[src/rtl/adc_seq_ctrl.sv]
// rtl/adc_seq_ctrl.sv - round-robin ADC channel sequencer with per-channel sample averaging
// Optional conversion timeout: define ADC_SEQ_TIMEOUT_EN.
module adc_seq_ctrl #(
  parameter int NUM_CH   = 2,
  parameter int AVG_LOG2 = 2,
  parameter int TIMEOUT  = 255
) (
  input  logic        adc_clk,
  input  logic        rst,
  input  logic        enable,
  input  logic [7:0]  ch_mask,
  input  logic        adc_ready,
  input  logic [13:0] adc_value,
  input  logic        err_clr,
  output logic        adc_start,
  output logic [2:0]  adc_channel_ind,
  output logic [3:0]  adc_counts,
  output logic [13:0] adc_current_0,
  output logic [13:0] adc_current_1,
  output logic        result_valid,
  output logic [2:0]  result_ch,
  output logic [13:0] result_value,
  output logic        timeout_err
);

  typedef enum logic [2:0] {IDLE, SELECT, START, WAIT, DONE} state_t;

  localparam int         ACC_W    = 14 + AVG_LOG2;
  localparam logic [3:0] NUM_AVG  = 4'(1 << AVG_LOG2);
  localparam logic [7:0] CH_VALID = 8'((1 << NUM_CH) - 1);

  state_t             state_q, state_d;
  logic [2:0]         ptr_q, ptr_d;
  logic [2:0]         ch_q, ch_d;
  logic [3:0]         cnt_q, cnt_d;
  logic [ACC_W-1:0]   acc_q, acc_d;
  logic [13:0]        cur0_q, cur0_d;
  logic [13:0]        cur1_q, cur1_d;
  logic               rv_q, rv_d;
  logic [2:0]         rch_q, rch_d;
  logic [13:0]        rval_q, rval_d;

  logic [7:0]         mask_eff;
  logic               found;
  logic [2:0]         next_ch;
  logic [2:0]         next_ptr;
  logic [ACC_W-1:0]   acc_sum;
  logic               last_sample;
  logic               timeout_hit;

  assign mask_eff    = ch_mask & CH_VALID;
  assign acc_sum     = acc_q + ACC_W'(adc_value);
  assign last_sample = (cnt_q + 4'd1) == NUM_AVG;
  assign next_ptr    = (next_ch == 3'(NUM_CH - 1)) ? 3'd0 : next_ch + 3'd1;

  // Round-robin search: first masked-in channel at or above ptr_q, wrapping at NUM_CH.
  always_comb begin
    int idx;
    found   = 1'b0;
    next_ch = 3'd0;
    idx     = 0;
    for (int i = 0; i < NUM_CH; i++) begin
      idx = int'(ptr_q) + i;
      if (idx >= NUM_CH) idx = idx - NUM_CH;
      if (!found && mask_eff[3'(idx)]) begin
        found   = 1'b1;
        next_ch = 3'(idx);
      end
    end
  end

  always_ff @(posedge adc_clk) begin
    if (rst) begin
      state_q <= IDLE;
      ptr_q   <= '0;
      ch_q    <= '0;
      cnt_q   <= '0;
      acc_q   <= '0;
      cur0_q  <= '0;
      cur1_q  <= '0;
      rv_q    <= 1'b0;
      rch_q   <= '0;
      rval_q  <= '0;
    end else begin
      state_q <= state_d;
      ptr_q   <= ptr_d;
      ch_q    <= ch_d;
      cnt_q   <= cnt_d;
      acc_q   <= acc_d;
      cur0_q  <= cur0_d;
      cur1_q  <= cur1_d;
      rv_q    <= rv_d;
      rch_q   <= rch_d;
      rval_q  <= rval_d;
    end
  end

  always_comb begin
    state_d = state_q;
    case (state_q)
      IDLE:    if (enable && (mask_eff != 8'd0)) state_d = SELECT;
      SELECT:  state_d = (enable && found) ? START : IDLE;
      START:   state_d = WAIT;
      WAIT: begin
        if (timeout_hit)                    state_d = SELECT;
        else if (adc_ready && last_sample)  state_d = DONE;
        else if (adc_ready)                 state_d = START;
      end
      DONE:    state_d = SELECT;
      default: state_d = IDLE;
    endcase
  end

  // Results are registered on the final sample so they are visible during DONE.
  always_comb begin
    ptr_d  = ptr_q;
    ch_d   = ch_q;
    cnt_d  = cnt_q;
    acc_d  = acc_q;
    cur0_d = cur0_q;
    cur1_d = cur1_q;
    rv_d   = 1'b0;
    rch_d  = rch_q;
    rval_d = rval_q;
    case (state_q)
      SELECT: begin
        cnt_d = '0;
        acc_d = '0;
        if (enable && found) begin
          ch_d  = next_ch;
          ptr_d = next_ptr;
        end
      end
      WAIT: begin
        if (adc_ready) begin
          acc_d = acc_sum;
          cnt_d = cnt_q + 4'd1;
          if (last_sample) begin
            rv_d   = 1'b1;
            rch_d  = ch_q;
            rval_d = acc_sum[AVG_LOG2 +: 14];
            if (ch_q == 3'd0) cur0_d = acc_sum[AVG_LOG2 +: 14];
            if (ch_q == 3'd1) cur1_d = acc_sum[AVG_LOG2 +: 14];
          end
        end
      end
      default: ;
    endcase
  end

  always_comb begin
    adc_start       = (state_q == START);
    adc_channel_ind = ch_q;
    adc_counts      = cnt_q;
    adc_current_0   = cur0_q;
    adc_current_1   = cur1_q;
    result_valid    = rv_q;
    result_ch       = rch_q;
    result_value    = rval_q;
  end

`ifdef ADC_SEQ_TIMEOUT_EN
  logic [7:0] wcnt_q, wcnt_d;
  logic       terr_q, terr_d;

  // A set in the same cycle as err_clr wins.
  always_comb begin
    timeout_hit = (state_q == WAIT) && !adc_ready && (wcnt_q == 8'(TIMEOUT - 1));
    wcnt_d      = wcnt_q;
    if (state_q == START)                  wcnt_d = '0;
    else if (state_q == WAIT && !adc_ready) wcnt_d = wcnt_q + 8'd1;
    terr_d = timeout_hit | (terr_q & ~err_clr);
  end

  always_ff @(posedge adc_clk) begin
    if (rst) begin
      wcnt_q <= '0;
      terr_q <= 1'b0;
    end else begin
      wcnt_q <= wcnt_d;
      terr_q <= terr_d;
    end
  end

  assign timeout_err = terr_q;
`else
  logic unused_cfg;
  assign unused_cfg  = err_clr | (TIMEOUT > 255);
  assign timeout_hit = 1'b0;
  assign timeout_err = 1'b0;
`endif

endmodule

[config.mk]
export PLATFORM = ihp-sg13g2
export DESIGN_NAME = adc_seq_ctrl
export DESIGN_NICKNAME = d
export VERILOG_FILES = /design/src/rtl/adc_seq_ctrl.sv
export SDC_FILE = /design/constraint.sdc
export NUM_CORES = 1
export LEC_CHECK = 0
export ABC_AREA = 1
export BUFFER_PORTS_ARGS = -buffer_cell sg13g2_buf_2
export CAP_MARGIN = 20
export CORE_MARGIN = 25
export CORE_UTILIZATION = 30
export CTS_CLUSTER_SIZE = 8
export DETAILED_ROUTE_END_ITERATION = 10
export GPL_ROUTABILITY_DRIVEN = 0
export GPL_TIMING_DRIVEN = 1
export PLACE_DENSITY_LB_ADDON = 0.12
export RECOVER_POWER = 100
export SKIP_CTS_REPAIR_TIMING = 1
export SKIP_LAST_GASP = 1
export SYNTH_ARGS = -nofsm -noshare
export SYNTH_HDL_FRONTEND = slang
export SYNTH_SLANG_ARGS = --single-unit
[constraint.sdc]
create_clock -name adc_clk -period 1.8 [get_ports adc_clk]
set_clock_uncertainty 0.05 [all_clocks]
set_input_delay 0.09 -clock adc_clk [delete_from_list [all_inputs] [get_ports adc_clk]]
set_output_delay 0.09 -clock adc_clk [all_outputs]
set_load 0.02 [all_outputs]
[After elaboration in Yosys (flattened, before gate mapping)]
Cells that the tools add are included.
Word-level totals
  flip-flop bits (word level): 75
  bits of input ports: 27
Cells by class
  add/sub/neg operators: 6
  magnitude comparators: 4
  equality and inequality tests: 10
  mux-type cells: 23
  bitwise logic cells: 2
  reduce and logical (&&, ||, !) cells: 16
Operators with widths (number)
  $pmux 16 s2: 1
  $mux 3: 8
  $add 16x14->16: 1
  $mux 16: 1
  $pmux 3 s5: 1
  $lt 3x5->1 const B: 2
  $eq 3x1->1 const B: 3
  $pmux 4 s2: 1
  $reduce_and 4->1: 2
  $reduce_bool 8->1: 1
  $mux 1: 7
  $bmux 1 s3: 2
  $eq 3x2->1 const B: 2
  $logic_not 3->1: 2
  $reduce_and 2->1: 3
  $sub 3x2->3 const B: 2
  $add 3x1->4 const B: 1
  $add 4x1->4 const B: 1
  $eq 4x3->1 const B: 1
  $ge 4x2->1 const B: 1
  $logic_and 1x1->1: 4
  $mux 4: 1
  $ne 2x2->1 const B: 2
  $add 3x1->3 const B: 1
  other kinds (9): 10

[Depth between registers and ports, before layout]
Gate-level depths: netlist of the first run.
  depth in word-level cells: 12
  gate-level depth with buffers: 20

[Least setup slack after synthesis of the first run]
No wires, ideal clock.
  path type: flip-flop to flip-flop
  start: register acc_q[0]
  end: register acc_q[15]
  setup time: 0.126 ns
  arrival time: 1.321 ns
  path slack: 0.303 ns
  cell stages (with the launch flop): 21
  path buffers: 0
  period minus slack after synthesis: 1.497 ns
  cells stage by stage: dfrbpq_1 -> nand2_2 -> o21ai_1 -> nand2_1 -> nand2_2 -> nand2_2 -> nand2_2 -> nand2_2 -> nand2_2 -> nand2_2 -> nand2_1 -> nand3_1 -> nand2_2 -> nand2_2 -> nand2_2 -> nand2_2 -> nand3_1 -> nand2_2 -> nand2_2 -> nand3_1 -> a21oi_1
Between the ends
  word-level cells in the longest chain between the ends: 3
RTL lines
  start, declared: RTL line 36  | logic [ACC_W-1:0] acc_q, acc_d;
  start signal, assigned: RTL line 78  | acc_q <= '0;
  start signal, assigned: RTL line 89  | acc_q <= acc_d;
  $add 16x14->16: RTL line 52  | assign acc_sum = acc_q + ACC_W'(adc_value);
  $mux 16: RTL line 135  | if (adc_ready) begin
  $pmux 16 s2: RTL line 125  | case (state_q)
No other way between the ends. The select of a mux whose other input is x is not followed.
A chain may end at the register's enable or synchronous reset.

[Worst setup path after layout of the first run]
  start: register acc_q[0]
  end: register acc_q[12]
Same word-level chain as after synthesis.

==> results of run 1 <==
## path summary, 6_finish.rpt
path | startpoint | to | slack (ps) | depth (start not counted)
max | acc_q[0]$_SDFFE_PP0P_ | acc_q[12]$_SDFFE_PP0P_ | 130 | 20
min | adc_ready | state_q[0]$_SDFFE_PP0P_ | 20 | 4
max reg2reg | acc_q[0]$_SDFFE_PP0P_ | acc_q[12]$_SDFFE_PP0P_ | 130 | 20
min reg2reg | acc_q[14]$_SDFFE_PP0P_ | acc_q[14]$_SDFFE_PP0P_ | 250 | 2
## per-stage QoR
stage / instance area [sq um] / util (%) / setup slack [ps] / hold WS [ps] / TNS (ps)
floorplan: 6679 / - / 302.8 / 169.1 / 0
global placement: 7432 / 37.27 / 79.09 / 239.7 / 0
detailed placement: 7432 / 37.27 / 62.25 / 238.9 / 0
CTS: 8241 / 41.33 / 48.16 / -56.19 / 0
global route: 8303 / 41.64 / -51.37 / 9.831 / -65.13
finish: 8303 / 41.64 / 127.9 / 19.68 / 0
## layout make-up
class	instances	share of cell area [%]
multi-input cells	264	28.89
repair buffers	117	11.63
clock inverters	11	0.7212
flip-flops and latches	69	40.76
tie cells	74	6.469
inverters	38	2.513
clock buffers	17	9.025
## power breakdown
part	switching [uW]	internal, uW	total [uW]
Sequential	5.08	2090	2100
Clock	563	1350	1910
Combinational	105	50.4	156
## registers in the layout, summed over array words and instances (netlist names)
register / count
adc_current_1: 14
adc_counts: 4
adc_channel_ind: 1
result_ch: 1
adc_current_0: 14
ptr_q: 1
acc_q: 16
state_q: 3
result_valid: 1
result_value: 14
## per-layer routing
layer	track usage, %	part of all wire [%]	up-vias
Metal3	8.587	49	10
Metal5	0	0	-
Metal2	11.05	51	1230
Metal1	-	-	1655
Metal4	0	0.21	0
## worst max-delay path, delay by kind of cell, from the launching register on
family          cells  cell delay [ps]
compound gates      2              230
flops               1              190
simple gates       18             1090
## logic make-up after synthesis
group           synth area share, %
flops                         54.91
other cells                  0.2358
simple gates                  17.48
buf+inv                       6.072
compound gates                18.24
xor+xnor                      3.065
## placed cells by master (no fill, tap or decap)
master         netlist  routed
or2_1                6       6
nand3_1              9       9
and2_1               2       2
nor2_1              35      34
inv_2                0       1
a21oi_1             61      61
dlygate4sd3_1        0       4
tiehi                1      69
dfrbpq_2             0       2
tielo                1       5
buf_1               23      85
nor4_1               1       1
xnor2_1              3       3
nor3_1               5       5
nor2_2               0       1
nor2b_1              3       3
buf_16               0      16
nand2_2             22      24
nand2_1             45      43
nand2b_1             2       2
a21o_1               3       3
xor2_1              10      10
buf_2                0      26
a22oi_1              8       8
dfrbpq_1            69      67
buf_8                0       3
inv_1               38      48
o21ai_1             49      49
==> metrics.md, run 1 <==
| Metric | Value |
|---|---|
| Status | finished, violations left |
| Failing checks | fanout limit |
| Metal3 WL | ~6300 microns |
| DRT iter0 DRCs | 105 |
| Vias per cell | 4.907 |
| N_taps | 0 |
| Ys Warns | 1 |
| Pins over their fanout limit | 1 |
| Synthesized area | ~0.0062 sq mm |
| Highest Clock Rate | roughly 600 MHz |
| Vias | around 2,900 |
| Count leader, synth | dfrbpq_1 |
| Clock Latency Late Sink | 290 ps |
| Avg Inst Size Synth | about 16 sq um |
| Worst path slowest cell | dfrbpq_2 |
| Clock Sinks | 69 |
| Crit path required time | roughly 1900 ps |
| Site row count | 37 |
| Area occupied by multi-input gates | 0.002399 sq mm |
| Shortest period the worst path allows | 1672 ps |
| Placeable Area | roughly 0.020 sq mm |
| Post-detail-place hpwl | 10,450 microns |
| Ant diodes | 0 |
| Global-route wire length before repair | approximately 20,000 microns |
| DRC errors left | 0 |
| Total Routing Usage GR | roughly 4.9% |
| Initial core utilization | a little under a third |
| PD cells | ~500 mW/mm^2 |
| IO Port Bufs | 69 |
| Synth cell types | 21 |
| I/O pins | 82 |
| WL final | around 13,000 microns |
| Num CTS Buffers | 17 |
| Largest stage delay, worst path | 190 ps |
| Synth area leaders | dfrbpq_1 (55%), a21oi_1 (9.0%), o21ai_1 (7.2%), nand2_1 (5.3%), nor2_1 (4.1%) |
| Die height | around 190 microns |
| Synth Flop Type | dfrbpq_1 |
| Worst-path cell chain | nand2_2, o21ai_1, nand2_1, nand2_2, nand2_2, nand2_2, nand2_2, nand2_2, nand2_2, nand2_2, nand2_2, nand2_2, nand3_1, nand2_2, nand3_1, nand2_2, nand2_2, nand2_2, nand3_1, a21oi_1 |
| Fraction of layout instances using a drive strength above 1 | about an eighth |
| CTS tree | done |
| Post-route clock period utilization | 92.90% |
| CP Class | register to register |
| Yosys reg bits | a little under 70 |
| Final Non-Filler Cells | roughly 600 |
| Worst VDD drop | around 16 mV |
| Longest Clk Path Bufs | 2 |
| CP Capture Type | register |
| Gr ovfl total | 0 |
| Metal2 Routed Length | approximately 6700 microns |
| Nets@finish | a little over 600 |
| Tot Pwr | around 4200 uW |
| Rel. slew slack | just over 80% |
| H-tree Lvls | 4 |
| Worst slew pin tran | approximately 430 ps |
| FILL cells | 1,304 |
| Wire per inst | 22.06 microns |
| Worst Hold Class | primary input to register |
| CP most frequent cell | nand2_2 |
| Largest net degree at the start of global routing | 17 |
| Initial antenna violation count | 0 |
| Vias in the first global route | just over 3,000 |
| Worst-path clk slew | approximately 30 ps |
| Root buffer cell | buf_8 |
| Die ar. | about 0.037 sq mm |
| Post-Syn Instances | 396 |
| Startpoint types | register |
| RSZ-0062 raised after global routing | yes |
| Final setup violation count | 0 |
| Leading area contributor after synthesis | dfrbpq_1 |
| CP max FO | 3 |
| CP arrival | about 1800 ps |
| Placed cells | ~550 |
| Post-synthesis sequential area ratio | a little over half |
| Register area | 0.003384 sq mm |
| Top-area cell type share of the netlist area | between 50% and 60% |
| Area delta synth->final | 34.87% |
| # Max-Cap Violations | 0 |
| ANT nets after route | 0 |
| Max-slew violation count | 0 |
| Final hold violation count | 0 |
| Leak | 0.7593 uW |
| Die W | 193.3 microns |
| First drt pass iteration count | 4 |
| Most instantiated cells after synthesis | dfrbpq_1 (69), a21oi_1 (61), o21ai_1 (49) |
| Metal4 Wirelength | around 27 microns |
(Power assumes the default switching activity.)
==> run 2: changes to the inputs <==
Settings changed: CTS_BUF_LIST from default to sg13g2_buf_16.
==> run 2 against run 1 <==
  * Total power grew 0.61%
  * Critical path depth is the same
  * The flow still finishes with violations (fanout limit)
  * Combinational power shrank 4%
  * Global-route usage is essentially flat
==> metrics.md, run 2 (synthesized netlist as in run 1, its figures left out) <==
| Metric | Value |
|---|---|
| CTS tree | done |
| Status | finished, violations left |
| Vias per cell | 4.949 (+0.86%) |
| Failing checks | fanout limit |
| Vias | 2,900 (+0.17%) |
| Total Routing Usage GR | 4.822% (-0.032 points) |
| Global-route wire length before repair | 19,660 microns (-0.22%) |
| Gr ovfl total | 0 (unchanged) |
| WL final | 12,950 microns (-0.49%) |
| N_taps | 0 (unchanged) |
| Final setup margin | 126.7 ps (-1.184 ps) |
| Area delta synth->final | 34.42% |
| Final setup violation count | 0 (unchanged) |
| Nets@finish | 604 (-0.66%) |
| Worst VDD drop | 11.59 mV (-26%) |
| FILL cells | 1,304 (unchanged) |
| Longest Clk Path Bufs | 2 (unchanged) |
| Clock Latency Late Sink | 210 ps (-80 ps) |
| DP Area | 0.007432 sq mm (unchanged) |
| Initial antenna violation count | 0 (unchanged) |
| Most frequent cells in the layout | buf_1 (84), tiehi (69), dfrbpq_1 (67), a21oi_1 (61), o21ai_1 (49) |
| Worst slew pin tran | 421.8 ps (-10.35 ps) |
| Initial core utilization | 30.88% (unchanged) |
| Fin util | 41.51% (-0.14 points) |
| Register name with the most flops | acc_q |
| Final setup TNS | 0 ps (unchanged) |
| Fraction of layout instances using a drive strength above 1 | 12.63% (+0.26 points) |
| Hold endpoint | acc_q[0]$_SDFFE_PP0P_ |
| Tot Pwr | 4186 uW (+0.61%) |
| IO Port Bufs | 69 (unchanged) |
| Worst r2r path cells | 20 (unchanged) |
| Ant diodes | 0 (unchanged) |
| Vias in the first global route | 3,067 (+0.033%) |
| Crit path required time | 1830 ps (-80 ps) |
| Largest net degree at the start of global routing | 17 (unchanged) |
| # Max-Cap Violations | 0 (unchanged) |
| Die W | 193.3 microns (unchanged) |
| Wire per inst | 22.10 microns (+0.19%) |
| Placeable Area | 0.01994 sq mm (unchanged) |
| CP arrival | 1700 ps (-90 ps) |
| Shortest period the worst path allows | 1673 ps (+1.184 ps) |
| Worst R2R Start | acc_q[0]$_SDFFE_PP0P_ |
| H-tree Lvls | 4 (unchanged) |
| Num CTS Buffers | 17 (unchanged) |
| Post-detail-place hpwl | 10,450 microns (unchanged) |
| Root buffer cell | buf_16 |
| Final instance area | 0.008275 sq mm (-0.33%) |
| Pins over their fanout limit | 1 (unchanged) |
| Final hold violation count | 0 (unchanged) |
| Hold path depth | 3 (-1) |
| Site row count | 37 (unchanged) |
| HP Start | adc_value[0] |
| First drt pass iteration count | 4 (unchanged) |
| DRT iter0 DRCs | 74 (-30%) |
| RSZ-0062 raised after global routing | yes |
| Die ar. | 0.03735 sq mm (unchanged) |
| Rel. slew slack | 83.18% (+0.41 points) |
| Flop-to-flop setup slack | 130 ps (about the same) |
| CP Capture Type | register |
| ANT nets after route | 0 (unchanged) |
| PD cells | 505.9 mW/mm^2 (+0.94%) |
| Placement Setup Slack | 62.25 ps (unchanged) |
| Post-route clock period utilization | 92.96% (about the same) |
| Highest Clock Rate | 597.6 MHz (about the same) |
| CP max FO | 3 (unchanged) |
| I/O pins | 82 (unchanged) |
| Max reg flops | 16 (unchanged) |
| Clock Sinks | 69 (unchanged) |
| Leak | 0.7611 uW (+0.23%) |
| Worst Hold Class | primary input to register |
| Startpoint types | register |
| R2R Path End | acc_q[12]$_SDFFE_PP0P_ |
| Max-slew violation count | 0 (unchanged) |
| CP Class | register to register |
| Worst-path clk slew | 20 ps (about the same) |
| Die height | 193.3 microns (unchanged) |
| Commonest non-fill, non-tap cell in the layout | buf_1 |
| DRC errors left | 0 (unchanged) |
[run 2: changes by cell type in the layout (fill, tap and decap cells not counted)]
cell / delta
buf_16: +1
dlygate4sd3_1: -4
buf_1: -1
[run 2: worst max-delay path, stage by stage (launching register included)]
cell and delay [ps]:
dfrbpq_2 180, nand2_2 70, o21ai_1 130, nand2_1 90, nand2_2 60, nand2_2 50, nand2_2 50, nand2_2 50
nand2_2 40, nand2_2 50, nand2_2 40, nand2_2 50, nand2_2 40, nand3_1 100, nand2_2 60, nand3_1 120
nand2_2 70, nand2_2 50, nand2_2 40, nand3_1 80, a21oi_1 100
[run 2: through the flow]
| step | hold WS (ps) | cells |
|---|---|---|
| 2_1_floorplan | 169.1 | 468 |
| 3_3_place_gp | 239.7 | 546 |
| 3_5_place_dp | 238.9 | 546 |
| 4_1_cts | 24.71 | 574 |
| 5_1_grt | 36.89 | 586 |
| 6_report | 42.18 | 586 |
[run 2: metal layers]
layer | vias up | global-route usage (%) | wire length (microns)
Metal3 | 10 | 8.474 | 6332
Metal2 | 1240 | 11.05 | 6507
Metal5 | - | 0 | 0
Metal1 | 1650 | - | -
Metal4 | 0 | 0 | 112
[run 2: worst max-delay path by stage]
stage | from | end | slack, ps | depth (start not counted)
floorplan | acc_q[0]$_SDFFE_PP0P_ | acc_q[15]$_SDFFE_PP0P_ | 300 | 20
global placement | acc_q[0]$_SDFFE_PP0P_ | acc_q[12]$_SDFFE_PP0P_ | 80 | 20
detailed placement | acc_q[0]$_SDFFE_PP0P_ | acc_q[14]$_SDFFE_PP0P_ | 60 | 20
CTS | acc_q[0]$_SDFFE_PP0P_ | acc_q[14]$_SDFFE_PP0P_ | 50 | 20
global route | acc_q[0]$_SDFFE_PP0P_ | acc_q[12]$_SDFFE_PP0P_ | -50 | 20
finish | acc_q[0]$_SDFFE_PP0P_ | acc_q[12]$_SDFFE_PP0P_ | 130 | 20
[run 2: where the power goes]
| part | switching, uW | internal, uW |
|---|---|---|
| logic | 105 | 45.4 |
| registers | 5.04 | 2090 |
| clock network | 560 | 1380 |
[run 2: layout make-up]
class | instances | area (sq um) | share of cell area [%]
Timing Repair Buffer | 113 | 916.3 | 11.07
Multi-Input combinational cell | 264 | 2399 | 28.98
Tie cell | 74 | 537.1 | 6.490
Clock inverter | 11 | 59.88 | 0.7235
Clock buffer | 17 | 771.1 | 9.318
Inverter | 38 | 208.7 | 2.521
Sequential cell | 69 | 3384 | 40.89
==> run 3: changes to the inputs <==
Settings changed: BUFFER_PORTS_ARGS -buffer_cell sg13g2_buf_2 to default, DONT_BUFFER_PORTS from default to 1, MAX_ROUTING_LAYER from default to Metal4.
==> run 3 against run 2 <==
  * The run ends with hold timing, fanout limit unresolved
  * Combinational power shrank 10%
  * Sequential share of layout area rose by 2.2 points
  * Hold slack worse by 150 ps
  * First-iteration DRC count increased by 58%
==> metrics.md, run 3 (synthesized netlist as in run 1, its figures left out) <==
| Metric | Value |
|---|---|
| Worst-path clk slew | 20 ps (about the same) |
| Die W | 193.3 microns (unchanged) |
| Rel. slew slack | 85.27% (+2.1 points) |
| Global-route wire length before repair | 19,220 microns (-2.3%) |
| WL final | 13,270 microns (+2.5%) |
| N_taps | 0 (unchanged) |
| Ant diodes | 0 (unchanged) |
| IO Port Bufs | 0 (-100%) |
| Metal2 Routed Length | 6668 microns (+2.5%) |
| Hold endpoint | acc_q[3]$_SDFFE_PP0P_ |
| Tot Pwr | 4183 uW (about the same) |
| Status | finished, violations left |
| CP arrival | 1690 ps (about the same) |
| Register name with the most flops | acc_q |
| Gr ovfl total | 0 (unchanged) |
| Wire per inst | 25.33 microns (+15%) |
| Die ar. | 0.03735 sq mm (unchanged) |
| H-tree Lvls | 4 (unchanged) |
| Final setup violation count | 0 (unchanged) |
| Vias | 2,769 (-4.5%) |
| Worst R2R Start | acc_q[1]$_SDFFE_PP0P_ |
| Nets@finish | 542 (-10%) |
| Final setup margin | 138.8 ps (+12.12 ps) |
| Commonest non-fill, non-tap cell in the layout | tiehi |
| Hold path depth | 1 (-2) |
| Highest Signal Layer | Metal4 |
| Largest net degree at the start of global routing | 24 (+7) |
| Hold slack final | -108.9 ps (-151.1 ps) |
| Num CTS Buffers | 17 (unchanged) |
| Initial core utilization | 30.88% (unchanged) |
| FILL cells | 1,263 (-3.1%) |
| CP max FO | 3 (unchanged) |
| Failing checks | hold timing, fanout limit |
| Flop-to-flop setup slack | 140 ps (about the same) |
| Metal4 Wirelength | 140 microns (+25%) |
| Shortest period the worst path allows | 1661 ps (-12.12 ps) |
| RSZ-0062 raised after global routing | yes |
| Highest Clock Rate | 602.0 MHz (+0.73%) |
| Worst slew pin tran | 369.2 ps (-52.59 ps) |
| R2R Path End | adc_current_0[13]$_SDFFE_PP0P_ |
| Placeable Area | 0.01994 sq mm (unchanged) |
| Root buffer cell | buf_16 |
| I/O pins | 82 (unchanged) |
| Pins over their fanout limit | 1 (unchanged) |
| Most frequent cells in the layout | tiehi (69), dfrbpq_1 (66), a21oi_1 (59), inv_1 (49), o21ai_1 (49) |
| Vias per cell | 5.284 (+6.8%) |
| Die height | 193.3 microns (unchanged) |
| Total Routing Usage GR | 6.657% (+1.8 points) |
| # Max-Cap Violations | 0 (unchanged) |
| Leak | 0.7966 uW (+4.7%) |
| CTS tree | done |
| CP Class | register to register |
| Max-slew violation count | 0 (unchanged) |
| Longest Clk Path Bufs | 2 (unchanged) |
| Site row count | 37 (unchanged) |
| Post-detail-place hpwl | 10,320 microns (-1.3%) |
| Crit path required time | 1830 ps (about the same) |
| DRT iter0 DRCs | 117 (+58%) |
| ANT nets after route | 0 (unchanged) |
| Initial antenna violation count | 0 (unchanged) |
| Clock Latency Late Sink | 210 ps (about the same) |
| Fin util | 39.38% (-2.1 points) |
| Area delta synth->final | 27.56% |
| Max reg flops | 16 (unchanged) |
| Fraction of layout instances using a drive strength above 1 | 9.351% (-3.3 points) |
| Worst r2r path cells | 20 (unchanged) |
| Worst Hold Class | primary input to register |
| PD cells | 532.7 mW/mm^2 (+5.3%) |
| Clock Sinks | 69 (unchanged) |
| Metal3 WL | 6463 microns (+2.1%) |
| CP Capture Type | register |
| Final hold violation count | 14 (+14) |
| Vias in the first global route | 2,755 (-10%) |
| First drt pass iteration count | 4 (unchanged) |
| DRC errors left | 0 (unchanged) |
| Worst VDD drop | 11.14 mV (-3.9%) |
| Startpoint types | register |
| Placement Setup Slack | 94.73 ps (+32.48 ps) |
| HP Start | rst |
| Post-route clock period utilization | 92.29% (-0.67 points) |
-- run 3: how the worst max path moves through the flow --
| stage | from | to | slack, ps | cells past startpoint |
|---|---|---|---|---|
| 2_1_floorplan | acc_q[0]$_SDFFE_PP0P_ | acc_q[15]$_SDFFE_PP0P_ | 300 | 20 |
| 3_3_place_gp | acc_q[0]$_SDFFE_PP0P_ | acc_q[12]$_SDFFE_PP0P_ | 130 | 20 |
| 3_5_place_dp | acc_q[0]$_SDFFE_PP0P_ | adc_current_1[12]$_SDFFE_PP0P_ | 90 | 20 |
| 4_1_cts | acc_q[0]$_SDFFE_PP0P_ | acc_q[14]$_SDFFE_PP0P_ | 70 | 20 |
| 5_1_grt | acc_q[0]$_SDFFE_PP0P_ | acc_q[12]$_SDFFE_PP0P_ | -30 | 20 |
| 6_report | acc_q[1]$_SDFFE_PP0P_ | adc_current_0[13]$_SDFFE_PP0P_ | 140 | 20 |
-- run 3: where the power goes --
group          total, uW  internal (uW)  switching [uW]
clock network       1950           1380             569
logic                135           40.9            94.4
registers           2100           2090            6.42
-- run 3: per-layer routing --
metal   GRT usage, %  up-vias
Metal5             -        -
Metal4             0        0
Metal3         8.465       32
Metal2         10.99     1212
Metal1             -     1525
-- run 3: stage by stage --
| stage | instances | instance area (sq um) | hold slack [ps] | setup TNS [ps] |
|---|---|---|---|---|
| 3_3_place_gp | 481 | 6809 | 112.2 | 0 |
| 3_5_place_dp | 481 | 6809 | 112.3 | 0 |
| 5_1_grt | 524 | 7853 | -106.1 | -103.4 |
| 2_1_floorplan | 468 | 6679 | 169.1 | 0 |
| 4_1_cts | 509 | 7640 | -115.4 | 0 |
| 6_report | 524 | 7853 | -108.9 | 0 |
-- run 3: final cells by class --
| class | count | area, sq um | share of cell area [%] |
|---|---|---|---|
| timing repair buffer | 51 | 486.3 | 6.192 |
| clock inverter | 11 | 59.88 | 0.7625 |
| sequential | 69 | 3386 | 43.11 |
| tie | 74 | 537.1 | 6.839 |
| multi-input combinational | 264 | 2406 | 30.64 |
| clock buffer | 17 | 771.1 | 9.820 |
| inverter | 38 | 206.8 | 2.634 |
-- run 3: worst max-delay path, cell delays in order (launching register included) --
cell and delay, ps:
dfrbpq_2 190, nor2_2 40, o21ai_1 110, nand2_1 90, nand2_2 60, nand2_2 50
nand2_2 50, nand2_2 50, nand2_2 50, nand2_2 60, nand2_1 60, nand3_1 100
nand2_1 80, nand2_1 70, nand2_2 50, nand2_2 50, nand3_1 70, nand2_2 80
nand2_2 50, nand2_2 70, a21oi_1 80
